**config.mk**
```make
export PLATFORM = ihp-sg13g2
export DESIGN_NAME = instr_prefetch_unit_flat
export DESIGN_NICKNAME = d
export VERILOG_FILES = /design/src/rtl/instr_prefetch_unit_if.sv /design/src/rtl/instr_prefetch_unit.sv /design/src/flat_wrapper.sv
export SDC_FILE = /design/constraint.sdc
export NUM_CORES = 1
export LEC_CHECK = 0
export BUFFER_PORTS_ARGS = -buffer_cell sg13g2_buf_2
export CORE_ASPECT_RATIO = 0.5
export CORE_UTILIZATION = 38
export DETAILED_ROUTE_END_ITERATION = 6
export GPL_TIMING_DRIVEN = 0
export PLACE_DENSITY_LB_ADDON = 0.2
export SLEW_MARGIN = 25
export SYNTH_ARGS = -nofsm -noshare
export SYNTH_HDL_FRONTEND = slang
export SYNTH_SLANG_ARGS = --single-unit
```
**constraint.sdc**
```tcl
create_clock -name clk -period 2.65 [get_ports clk]
set_input_delay 0 -clock clk [delete_from_list [all_inputs] [get_ports clk]]
set_output_delay 0 -clock clk [all_outputs]
set_load 0.01 [all_outputs]
```
**src/rtl/instr_prefetch_unit_if.sv**
```systemverilog
// instr_prefetch_unit_if: instruction type package and instruction memory request/response bus
package instr_prefetch_pkg;
  typedef enum logic {NONE, UNKNOWN} instr_type_t;
endpackage

interface instr_prefetch_unit_if;
  logic        req_valid;
  logic        req_ready;
  logic [31:0] req_addr;
  logic        rsp_valid;
  logic [31:0] rsp_data;
  modport master(output req_valid, req_addr, input req_ready, rsp_valid, rsp_data);
  modport slave(input req_valid, req_addr, output req_ready, rsp_valid, rsp_data);
endinterface

```
**src/rtl/instr_prefetch_unit.sv**
```systemverilog
// instr_prefetch_unit: multi-outstanding in-order instruction prefetcher with a PC-tagged queue
// Define IFETCH_PERF_CNT_EN to add perf_fetch_cnt / perf_drop_cnt outputs.
module instr_prefetch_unit
  import instr_prefetch_pkg::*;
#(
  parameter int          FIFO_DEPTH      = 4,
  parameter int          MAX_OUTSTANDING = 2,
  parameter logic [31:0] RESET_PC        = 32'h0000_0000
) (
  input  logic                         clk,
  input  logic                         rst_n,
  input  logic                         stall,
  input  logic                         jmp,
  input  logic [31:0]                  jmp_addr,
  output logic                         out_valid,
  output logic [31:0]                  out_addr,
  output logic [31:0]                  out_instr,
  output instr_type_t                  out_instr_type,
  instr_prefetch_unit_if.master        mem
`ifdef IFETCH_PERF_CNT_EN
  ,
  output logic [31:0]                  perf_fetch_cnt,
  output logic [31:0]                  perf_drop_cnt
`endif
);
  localparam int OW = $clog2(MAX_OUTSTANDING + 1);
  localparam int CW = $clog2(FIFO_DEPTH + 1);
  localparam int AW = $clog2(FIFO_DEPTH);
  localparam int SW = (OW > CW ? OW : CW) + 1;
  localparam logic [31:0] RST_PC = {RESET_PC[31:2], 2'b00};
  logic [31:0]   fetch_pc, rsp_pc, jmp_pc;
  logic [OW-1:0] outstanding, drop_cnt, left_after_rsp;
  logic [CW-1:0] count;
  logic [AW-1:0] wr_ptr, rd_ptr;
  logic [31:0]   addr_q [FIFO_DEPTH];
  logic [31:0]   data_q [FIFO_DEPTH];
  logic [SW-1:0] credit_used;
  logic          req_fire, push, pop, rsp_drop;
  // queue slots are reserved at issue time, so in-flight plus queued never exceeds the depth
  assign credit_used    = SW'(outstanding) + SW'(count);
  assign mem.req_valid  = rst_n && !jmp && outstanding < OW'(MAX_OUTSTANDING) && credit_used < SW'(FIFO_DEPTH);
  assign mem.req_addr   = fetch_pc;
  assign jmp_pc         = jmp_addr & 32'hFFFF_FFFC;
  assign req_fire       = mem.req_valid && mem.req_ready;
  assign push           = mem.rsp_valid && !jmp && drop_cnt == '0;
  assign rsp_drop       = mem.rsp_valid && !push;
  assign left_after_rsp = outstanding - OW'(mem.rsp_valid);
  assign out_valid      = count != '0;
  assign pop            = out_valid && !stall && !jmp;
  assign out_addr       = addr_q[rd_ptr];
  assign out_instr      = data_q[rd_ptr];
  assign out_instr_type = out_valid ? UNKNOWN : NONE;
  always_ff @(posedge clk or negedge rst_n)
    if (!rst_n) begin
      fetch_pc    <= RST_PC;
      rsp_pc      <= RST_PC;
      outstanding <= '0;
      drop_cnt    <= '0;
      count       <= '0;
      wr_ptr      <= '0;
      rd_ptr      <= '0;
    end else if (jmp) begin
      fetch_pc    <= jmp_pc;
      rsp_pc      <= jmp_pc;
      outstanding <= left_after_rsp;
      drop_cnt    <= left_after_rsp;
      count       <= '0;
      wr_ptr      <= '0;
      rd_ptr      <= '0;
    end else begin
      fetch_pc    <= fetch_pc + (req_fire ? 32'd4 : 32'd0);
      rsp_pc      <= rsp_pc + (push ? 32'd4 : 32'd0);
      outstanding <= outstanding + OW'(req_fire) - OW'(mem.rsp_valid);
      drop_cnt    <= drop_cnt - OW'(rsp_drop);
      count       <= count + CW'(push) - CW'(pop);
      wr_ptr      <= wr_ptr + AW'(push);
      rd_ptr      <= rd_ptr + AW'(pop);
    end
  always_ff @(posedge clk)
    if (push) begin
      addr_q[wr_ptr] <= rsp_pc;
      data_q[wr_ptr] <= mem.rsp_data;
    end
`ifdef IFETCH_PERF_CNT_EN
  always_ff @(posedge clk or negedge rst_n)
    if (!rst_n) begin
      perf_fetch_cnt <= '0;
      perf_drop_cnt  <= '0;
    end else begin
      perf_fetch_cnt <= perf_fetch_cnt + 32'(req_fire);
      perf_drop_cnt  <= perf_drop_cnt + 32'(rsp_drop);
    end
`endif
endmodule
```
**src/flat_wrapper.sv**
```systemverilog
// flat-port wrapper written by rule: the top's interface ports become plain ports
module instr_prefetch_unit_flat import instr_prefetch_pkg::*;
#(
  parameter int          FIFO_DEPTH      = 4,
  parameter int          MAX_OUTSTANDING = 2,
  parameter logic [31:0] RESET_PC        = 32'h0000_0000
)
  (clk, rst_n, stall, jmp, jmp_addr, out_valid, out_addr, out_instr, out_instr_type, mem_req_valid, mem_req_addr, mem_req_ready, mem_rsp_valid, mem_rsp_data);
  instr_prefetch_unit_if mem_i ();
  input  logic clk;
  input  logic rst_n;
  input  logic stall;
  input  logic jmp;
  input  logic [31:0] jmp_addr;
  output logic out_valid;
  output logic [31:0] out_addr;
  output logic [31:0] out_instr;
  output instr_type_t out_instr_type;
  output wire logic [$bits(mem_i.req_valid)-1:0] mem_req_valid;
  output wire logic [$bits(mem_i.req_addr)-1:0] mem_req_addr;
  input wire logic [$bits(mem_i.req_ready)-1:0] mem_req_ready;
  input wire logic [$bits(mem_i.rsp_valid)-1:0] mem_rsp_valid;
  input wire logic [$bits(mem_i.rsp_data)-1:0] mem_rsp_data;
  assign mem_req_valid = mem_i.req_valid;
  assign mem_req_addr = mem_i.req_addr;
  assign mem_i.req_ready = mem_req_ready;
  assign mem_i.rsp_valid = mem_rsp_valid;
  assign mem_i.rsp_data = mem_rsp_data;
  instr_prefetch_unit #(.FIFO_DEPTH(FIFO_DEPTH), .MAX_OUTSTANDING(MAX_OUTSTANDING), .RESET_PC(RESET_PC)) u_core (.clk(clk), .rst_n(rst_n), .stall(stall), .jmp(jmp), .jmp_addr(jmp_addr), .out_valid(out_valid), .out_addr(out_addr), .out_instr(out_instr), .out_instr_type(out_instr_type), .mem(mem_i));
endmodule
```
# == Word level (Yosys, flattened, before mapping) ==
# Memory sizes are Yosys's and may differ from the RTL's.
# Index checks and enable logic that the tools add are counted.
# op_classes
order_cmp,2
reduce_logical,14
muxes,12
addsub,11
# ops
operator,count
$add 32x32->32,2
$mux 32,2
$logic_and 1x1->1,9
$mux 3,3
$mux 2,4
$add 2x1->2,3
$sub 2x1->2,3
$add 2x3->4,1
$lt 4x3->1 const B,1
$add 3x1->3,1
$logic_not 1->1,3
$mux 1,3
$reduce_bool 3->1,1
$sub 3x1->3,1
$logic_not 2->1,1
$lt 2x2->1 const B,1
# word_totals
inputBits,70
n_memories,2
wordCells,48
out_inout_bits,99
regBits,75
ram_bits,256
# memory_table
name,depth,width,rd,rd_ports_with_merged_regs,write_ports,line_no,rtl
u_core.addr_q,4,32,1,0,1,instr_prefetch_unit.sv:35,logic [31:0] addr_q [FIFO_DEPTH];
u_core.data_q,4,32,1,0,1,instr_prefetch_unit.sv:36,logic [31:0] data_q [FIFO_DEPTH];

# == Depth between registers and ports, before layout ==
# Gate-level depths: netlist of run 1.
# logic_depth
depth_word,8
depth_mapped,9
ltp_nobuf,5

# == Least setup slack after synthesis of run 1 ==
# Ideal clock, no wire load.
# synth_timing
path_type,register to register
startpoint,reg u_core.fetch_pc[2] (netlist: u_core.mem.req_addr[2])
endpoint,reg u_core.fetch_pc[17] (netlist: u_core.mem.req_addr[17])
synth_period_minus_slack_ps,1219
path_slack_ps,1431
path_buffers,3
t_arrival_ps,1098
setup_time_ps,122
required_time_ps,2528
stages_incl_launch_ff,9
cell_sequence,dfrbpq_1 and2_1 buf_2 and4_1 buf_2 buf_4 nand4_1 xnor2_1 mux2_1
# synth_between
elab_chain_len,2
# synth_lines
item,line_no,rtl
"start, declared",instr_prefetch_unit.sv:31,"logic [31:0] fetch_pc, rsp_pc, jmp_pc;"
"start signal, assigned",instr_prefetch_unit.sv:63,fetch_pc <= jmp_pc;
"start signal, assigned",instr_prefetch_unit.sv:71,fetch_pc <= fetch_pc + (req_fire ? 32'd4 : 32'd0);
$add 32x32->32,instr_prefetch_unit.sv:71,
$mux 32,instr_prefetch_unit.sv:62,end else if (jmp) begin
# Every way passes these cells.

# == Worst setup path in the final report of run 1 ==
# layout_timing
startpoint,reg u_core.drop_cnt[0]
endpoint,mem u_core.addr_q[3][14]
# layout_between
elab_chain_len,4
# layout_lines
item,line_no,rtl
"start, declared",instr_prefetch_unit.sv:32,"logic [OW-1:0] outstanding, drop_cnt, left_after_rsp;"
"start signal, assigned",instr_prefetch_unit.sv:66,drop_cnt <= left_after_rsp;
"start signal, assigned",instr_prefetch_unit.sv:74,drop_cnt <= drop_cnt - OW'(rsp_drop);
$logic_not 2->1,instr_prefetch_unit.sv:45,assign push = mem.rsp_valid && !jmp && drop_cnt == '0;
$logic_and 1x1->1,instr_prefetch_unit.sv:45,
$mux 1,instr_prefetch_unit.sv:80,if (push) begin
$mux 1 (implied by the code),instr_prefetch_unit.sv:81,addr_q[wr_ptr] <= rsp_pc;
"end, declared",instr_prefetch_unit.sv:35,
# Every way passes these cells.

==> results.py, run 1 <==
metrics = {
    "pwr": {
        "p_leak_nw": 2602,
        "vdd_drop_max_uv": 3849,
        "powerDensity_nw_per_um2": 465.2,
    },
    "route": {
        "drc": 0,
        "wl_um": 55760,
        "drt_iter0_drc": 347,
        "vias_per_cell": 5.775,
        "drtAntennaViolNets": 0,
        "dr_total_vias": 9645,
        "dr.pass1.iters": 4,
        "wl_per_cell_um": 33.39,
    },
    "clocking": {
        "cts_buffers": 49,
        "htreeDepth": 3,
        "cts_setup_buffers": 0,
        "clk_latency_ns": 0.27,
        "clk_pin_slew_worst_paths_ns": 0.03,
        "cts_num_sinks": 319,
        "cts_buffer_depth": 3,
        "clock-root-buffer": "buf_16",
        "cts_tree": "built",
    },
    "grt": {
        "grt_max_degree": 9,
        "grtUsagemetal4_pct": 0,
        "grt_first_pass_wirelength_um": 83760,
        "grtUsagemetal2_pct": 19.13,
        "overflow": 0,
        "metal3_usage_pct": 12.09,
        "top_usage_layer": "Metal2",
        "first_global_vias": 10740,
        "antenna_found_initial": 0,
        "grt.total_usage_pct": 7.623,
    },
    "setup_path": {
        "crit_end": "u_core.addr_q[3][14]",
        "worst-path-stages": 9,
        "critical_path_buf_inv_count": 5,
        "crit_type": "reg -> reg",
        "cp-start-kind": "flip-flop",
        "rr_endpoint": "u_core.addr_q[3][14]",
        "crit_chain": "nand2b_1 > nor2_2 > nand4_1 > buf_2 > buf_8 > buf_1 > buf_8 > buf_1 > mux2_1",
        "reg2reg_from": "u_core.drop_cnt[0]",
        "slowest_stage": "nand4_1",
        "crit_family": "buffers and inverters",
        "cp.arrival_ns": 2.23,
        "critPathMaxStageDelay_ns": 0.34,
        "cp.required_ns": 2.80,
        "worstSetupStartpoint": "u_core.drop_cnt[0]",
        "end_kind": "flip-flop",
        "ff2ff_setup_slack_ns": 0.57,
        "cp_max_fo": 8,
        "ff2ff_path_depth": 9,
    },
    "final_layout": {
        "fin_util_pct": 48.27,
        "area_growth_pct": 25.33,
        "drive_gt1_share_pct": 17.72,
        "fill_cells": 3950,
        "nNetsFinal": 1741,
        "n_antenna_cell": 0,
    },
    "sta": {
        "relSlewSlack_pct": 81.40,
        "hold_viol": 0,
        "skew_ns": 0.005894,
        "fmax_mhz": 480.1,
        "finalMaxSlewViolations": 0,
        "fin_tns_setup_ns": 0,
        "post-route-min-period_ns": 2.083,
        "drv_fanout": 0,
        "rsz0062_at_grt": "no",
        "period_share_pct": 78.59,
        "fin_hold_ws_ns": 0.07205,
        "finalSetupViolCount": 0,
        "worst_pin_slew_ns": 0.4664,
    },
    "synth": {
        "synthMuxAreaShare_pct": 27.25,
        "synth_area_leaders": "dfrbpq_1 56%, mux2_1 19%, mux4_1 8.5%",
        "synth_compound_area_share_pct": 1.505,
        "synth_xor_area_share_pct": 2.762,
        "synthSimpleGateAreaFrac_pct": 6.717,
        "ys_types": 36,
        "avgSynthCellArea_um2": 25.91,
        "synth-seq-cells": 319,
        "synth_flop_cell": "dfrbpq_1",
        "syn-cell-area_um2": 27850,
        "syn_inst": 1075,
        "seq_area_frac_synth_pct": 56.11,
        "synth_comb_area_leader": "multiplexers",
        "synth_top_area_share_pct": 56.11,
        "yosys_warnings": 1,
        "yosys.area.top_type": "dfrbpq_1",
    },
    "flow_run": {
        "maxCapViolCount": 0,
    },
    "placement": {
        "port_buffers": 160,
        "hpwl_um": 42730,
        "place.gp.congestion": 0.4778,
    },
    "floorplan": {
        "io_pins": 169,
        "rows": 50,
        "tap_cells": 0,
        "start_util_pct": 38.52,
        "core_um2": 72300,
        "die_area_um2": 94610,
        "fp.dieW_um": 417.9,
        "die_h_um": 226.4,
    },
    "run_status": {
        "outcome": "completed",
    },
    "min_path": {
        "whs_path_depth": 4,
        "hold_class": "in -> reg",
    },
}
[power breakdown]
part | total [W] | switching, W | internal [W]
logic | 0.00309 | 0.00119 | 0.00190
registers | 0.00902 | 0.000510 | 0.00851
clock network | 0.00413 | 0.00143 | 0.00269
total | 0.0162 | 0.00313 | 0.0131
[Yosys cell counts, drive strengths merged (12+ instances only)]
cell / number
a21oi: 22
and2: 20
and4: 13
buf: 111
dfrbpq: 319
inv: 18
mux2: 288
mux4: 62
nand2: 17
nand3: 24
nand4: 26
nor2: 28
nor3: 12
nor4: 13
xnor2: 41
xor2: 12
[stage by stage]
step	worst slack, ns	instance area, um^2	total power (W)	instances
floorplan	1.431	29660	0.01099	1325
global placement	0.6265	31120	0.01199	1485
detailed placement	0.4861	31630	0.01217	1556
CTS	0.4758	34900	0.01639	1670
global route	0.3500	34900	0.01687	1670
finish	0.5673	34900	0.01624	1670
[layout make-up]
class | count | area [um^2] | area share [%]
multi-input combinational | 625 | 10650 | 30.50
timing repair buffer | 295 | 3012 | 8.629
clock buffer | 49 | 2223 | 6.368
clock inverter | 1 | 5.443 | 0.01559
buffer | 111 | 1462 | 4.190
inverter | 18 | 97.98 | 0.2807
tie | 252 | 1829 | 5.240
sequential | 319 | 15630 | 44.77
[worst min-delay path, stage by stage]
cell     delay [ns]
buf_4          0.09
buf_1          0.12
a21oi_1        0.06
a21oi_1        0.03
[cell usage in the layout (no fill, tap or decap), drive strengths merged, types with 20 or more instances in the layout]
cell type and n:
buf 391, dfrbpq 319, mux2 288, tiehi 248, dlygate4sd3 64, mux4 62, xnor2 41, nor2 28
nand4 26, nand3 24, a21oi 22, and2 20
[cell families (layout without fill, tap and decap cells)]
family / after synthesis / in the layout
buffers and inverters: 129 / 474
other: 2 / 252
xor gates and xnor gates: 53 / 53
muxes: 350 / 350
DFF: 319 / 319
and+or+nand+nor: 181 / 181
AOI/OAI and AO/OA: 41 / 41
[sequential cells by signal, indices dropped and copies added (netlist names)]
register / flops
u_core.data_q: 128
u_core.addr_q: 120
u_core.mem.req_addr: 30
u_core.rsp_pc: 30
u_core.count: 3
u_core.drop_cnt: 2
u_core.outstanding: 2
u_core.rd_ptr: 2
u_core.wr_ptr: 2
[routing by layer]
layer | routed length (um) | up-vias
Metal5 | 0 | -
Metal3 | 24060 | 64
Metal2 | 31320 | 4426
Metal1 | - | 5155
Metal4 | 379 | 0
[repair_timing]
item	CTS	global route
hold buffers	64	0
gates resized for setup	0	0
endpoints found under the hold margin	193	0
[worst min path at each step]
| stage | start | to | slack (ns) |
|---|---|---|---|
| floorplan | rst_n | u_core.count[0] | 0.1 |
| global placement | mem_rsp_valid | u_core.outstanding[1] | 0.16 |
| detailed placement | mem_rsp_valid | u_core.outstanding[1] | 0.16 |
| CTS | jmp | u_core.rsp_pc[3] | 0.04 |
| global route | jmp | u_core.rsp_pc[7] | 0.05 |
| finish | jmp | u_core.rsp_pc[7] | 0.07 |
(Power assumes the default switching activity.)
==> run 2, diff against run 1 <==
--- a/config.mk
+++ b/config.mk
@@ -5,6 +5,7 @@
 export SDC_FILE = /design/constraint.sdc
 export NUM_CORES = 1
 export LEC_CHECK = 0
+export ABC_AREA = 1
 export BUFFER_PORTS_ARGS = -buffer_cell sg13g2_buf_2
 export CORE_ASPECT_RATIO = 0.5
 export CORE_UTILIZATION = 38
==> constraint.sdc (replaced) <==
create_clock -name clk -period 2.2 [get_ports clk]
set_input_delay 0 -clock clk [delete_from_list [all_inputs] [get_ports clk]]
set_output_delay 0 -clock clk [all_outputs]
set_load 0.01 [all_outputs]
==> results.py, run 2 <==
metrics = {
    "run_status": {
        "outcome": "finished with violations",
        "violations": "setup timing",
    },
    "final_layout": {
        "fill_cells": 4005,
        "layout_commonest_cell": "nand2_1",
        "nNetsFinal": 2531,
        "area_growth_pct": 33.73,
        "seqCellArea_um2": 15640,
        "top_register": "u_core.data_q",
        "fin_cells": 2460,
        "multi_input_area_um2": 9497,
        "largestRegisters": "u_core.data_q (128), u_core.addr_q (120)",
        "largest_reg_flops": 128,
        "n_antenna_cell": 0,
        "drive_gt1_share_pct": 14.31,
        "layout_common_cells": "438 x nand2_1, 314 x dfrbpq_1, 308 x o21ai_1, 283 x buf_1, 248 x tiehi",
    },
    "floorplan": {
        "rows": 49,
        "tap_cells": 0,
        "start_util_pct": 38.52,
        "fp.dieW_um": 409.9,
        "die_area_um2": 91200,
        "die_h_um": 222.5,
        "core_um2": 69350,
        "io_pins": 169,
    },
    "synth": {
        "synth_area_leaders": "dfrbpq_1 59%, nand2_1 12%, o21ai_1 10%",
        "yosys.area.top_type": "dfrbpq_1",
        "synth_flop_cell": "dfrbpq_1",
        "synth_top_cells_by_count": "449 x nand2_1, 319 x dfrbpq_1, 308 x o21ai_1",
        "seq_area_frac_synth_pct": 58.51,
        "ys_types": 27,
        "syn-cell-area_um2": 26710,
        "synthMostInstantiatedCell": "nand2_1",
        "yosys_warnings": 1,
        "avgSynthCellArea_um2": 15.91,
        "syn_inst": 1679,
        "synth-seq-cells": 319,
        "synth_top_area_share_pct": 58.51,
    },
    "setup_path": {
        "end_kind": "flip-flop",
        "critPathMaxStageDelay_ns": 0.18,
        "reg2reg_from": "u_core.count[2]",
        "cp.required_ns": 2.34,
        "slowest_stage": "dfrbpq_2",
        "cp_max_fo": 2,
        "rr_endpoint": "u_core.mem.req_addr[8]",
        "ff2ff_setup_slack_ns": -0.61,
        "cp.arrival_ns": 2.95,
        "cp-start-kind": "flip-flop",
        "crit_type": "reg -> reg",
        "crit_path_frequent_cell": "buf_1",
        "ff2ff_path_depth": 31,
    },
    "sta": {
        "hold_viol": 0,
        "post-route-min-period_ns": 2.809,
        "fmax_mhz": 355.9,
        "fin_tns_setup_ns": -5.720,
        "setup_ws_ns": -0.6094,
        "worst_pin_slew_ns": 0.2718,
        "relSlewSlack_pct": 89.16,
        "skew_ns": 0.004390,
        "period_share_pct": 127.7,
        "finalMaxSlewViolations": 0,
        "finalSetupViolCount": 23,
        "rsz0062_at_grt": "yes",
        "drv_fanout": 0,
    },
    "grt": {
        "overflow": 0,
        "grt_first_pass_wirelength_um": 101400,
        "first_global_vias": 13950,
        "grt_max_degree": 9,
        "grt.total_usage_pct": 9.622,
        "antenna_found_initial": 0,
    },
    "placement": {
        "dp.cells": 2212,
        "place.gp.congestion": 0.4773,
        "hpwl_um": 49520,
        "port_buffers": 161,
    },
    "flow_run": {
        "maxCapViolCount": 0,
    },
    "pwr": {
        "powerDensity_nw_per_um2": 517.8,
        "power_switching_share_pct": 21.86,
        "totalPowerFinal_w": 0.01850,
        "p_int_w": 0.01445,
        "pwr-share-seq_pct": 56.0,
        "power_switching_w": 0.004044,
        "pwr-share-clk_pct": 27.0,
        "p_leak_nw": 2302,
        "vdd_drop_max_uv": 10870,
        "comb_power_share_pct": 17.0,
    },
    "route": {
        "drt_iter0_drc": 735,
        "vias_per_cell": 5.653,
        "wl_per_cell_um": 28.14,
        "drtAntennaViolNets": 0,
        "drc": 0,
        "wl_um": 69230,
        "dr_wl_metal3_um": 30600,
        "wl_metal4_um": 3157,
        "dr_total_vias": 13910,
        "dr.pass1.iters": 5,
        "drt-metal2-wl_um": 35380,
    },
    "clocking": {
        "cts_buffers": 49,
        "clk_pin_slew_worst_paths_ns": 0.03,
        "cts_buffer_depth": 3,
        "clock-root-buffer": "buf_16",
        "cts_num_sinks": 319,
        "cts_tree": "built",
        "clk_latency_ns": 0.27,
        "htreeDepth": 3,
    },
    "min_path": {
        "hold_class": "in -> async",
    },
}
==> run 2: through the flow <==
step           instance area [um^2]  setup WS [ns]  utilization (%)  hold slack, ns
6_report                      35720        -0.6094            51.51         0.06989
5_1_grt                       35720        -0.7511            51.51         0.05800
4_1_cts                       35180        -0.3413            50.72         0.04654
3_5_place_dp                  30900         -1.397            44.56          0.1930
3_3_place_gp                  30010         -1.455            43.28          0.1885
2_1_floorplan                 28550        -0.1605                -         0.07809
==> run 2: worst max path at each step <==
| stage | startpoint | to | slack (ns) | cells past startpoint |
|---|---|---|---|---|
| 2_1_floorplan | u_core.count[2] | u_core.mem.req_addr[24] | -0.16 | 24 |
| 3_3_place_gp | rst_n | u_core.mem.req_addr[30] | -1.45 | 20 |
| 3_5_place_dp | rst_n | u_core.mem.req_addr[30] | -1.40 | 24 |
| 4_1_cts | u_core.count[2] | u_core.mem.req_addr[31] | -0.34 | 21 |
| 5_1_grt | u_core.count[2] | u_core.mem.req_addr[8] | -0.75 | 31 |
| 6_report | u_core.count[2] | u_core.mem.req_addr[8] | -0.61 | 31 |
==> run 2: cell type report <==
type                    instances  area share (%)
repair buffers                482           13.31
tie cells                     252           5.120
plain buffers                 116           2.768
clock buffers                  49           6.222
inverters                     139           2.205
clock inverters                 1         0.01524
multi-input cells            1102           26.59
flip-flops and latches        319           43.78
==> run 2: what timing repair did <==
| action | in CTS | in global routing |
|---|---|---|
| resized for setup | 52 | 106 |
| pin swaps | 28 | 33 |
| setup endpoints to repair | 66 | 313 |
| setup buffers | 122 | 104 |
| hold buffers | 65 | 0 |
| hold endpoints to repair | 190 | 0 |
==> run 2: worst max-delay path, delay by kind of cell, from the launching register on <==
| family | cells | cell delay, ns |
|---|---|---|
| buffers and inverters | 21 | 1.61 |
| DFF | 1 | 0.18 |
| AOI/OAI and AO/OA | 1 | 0.06 |
| and+or+nand+nor | 9 | 0.83 |
==> run 2: power by group through the flow <==
stage                     logic [W]  registers, W  clock network, W
after floorplan             0.00168        0.0103                 0
after global placement      0.00281        0.0104                 0
after detailed placement    0.00296        0.0104                 0
after CTS                   0.00312        0.0104           0.00503
after global routing        0.00354        0.0105           0.00523
final                       0.00314        0.0104           0.00499
==> run 2: logic make-up (layout without fill, tap and decap cells) <==
group           after synthesis  count (layout)  synth area share, %
compound gates              497             497                17.29
xor+xnor                     11              11               0.5978
buf+inv                     256             787                6.189
flops                       319             319                58.51
other cells                   2             252              0.05435
simple gates                594             594                17.35
==> run 2: layer usage <==
layer	global-route usage (%)	part of all wire (%)
Metal5	0	0.15
Metal4	0.4458	4.6
Metal3	15.84	44
Metal2	22.94	51
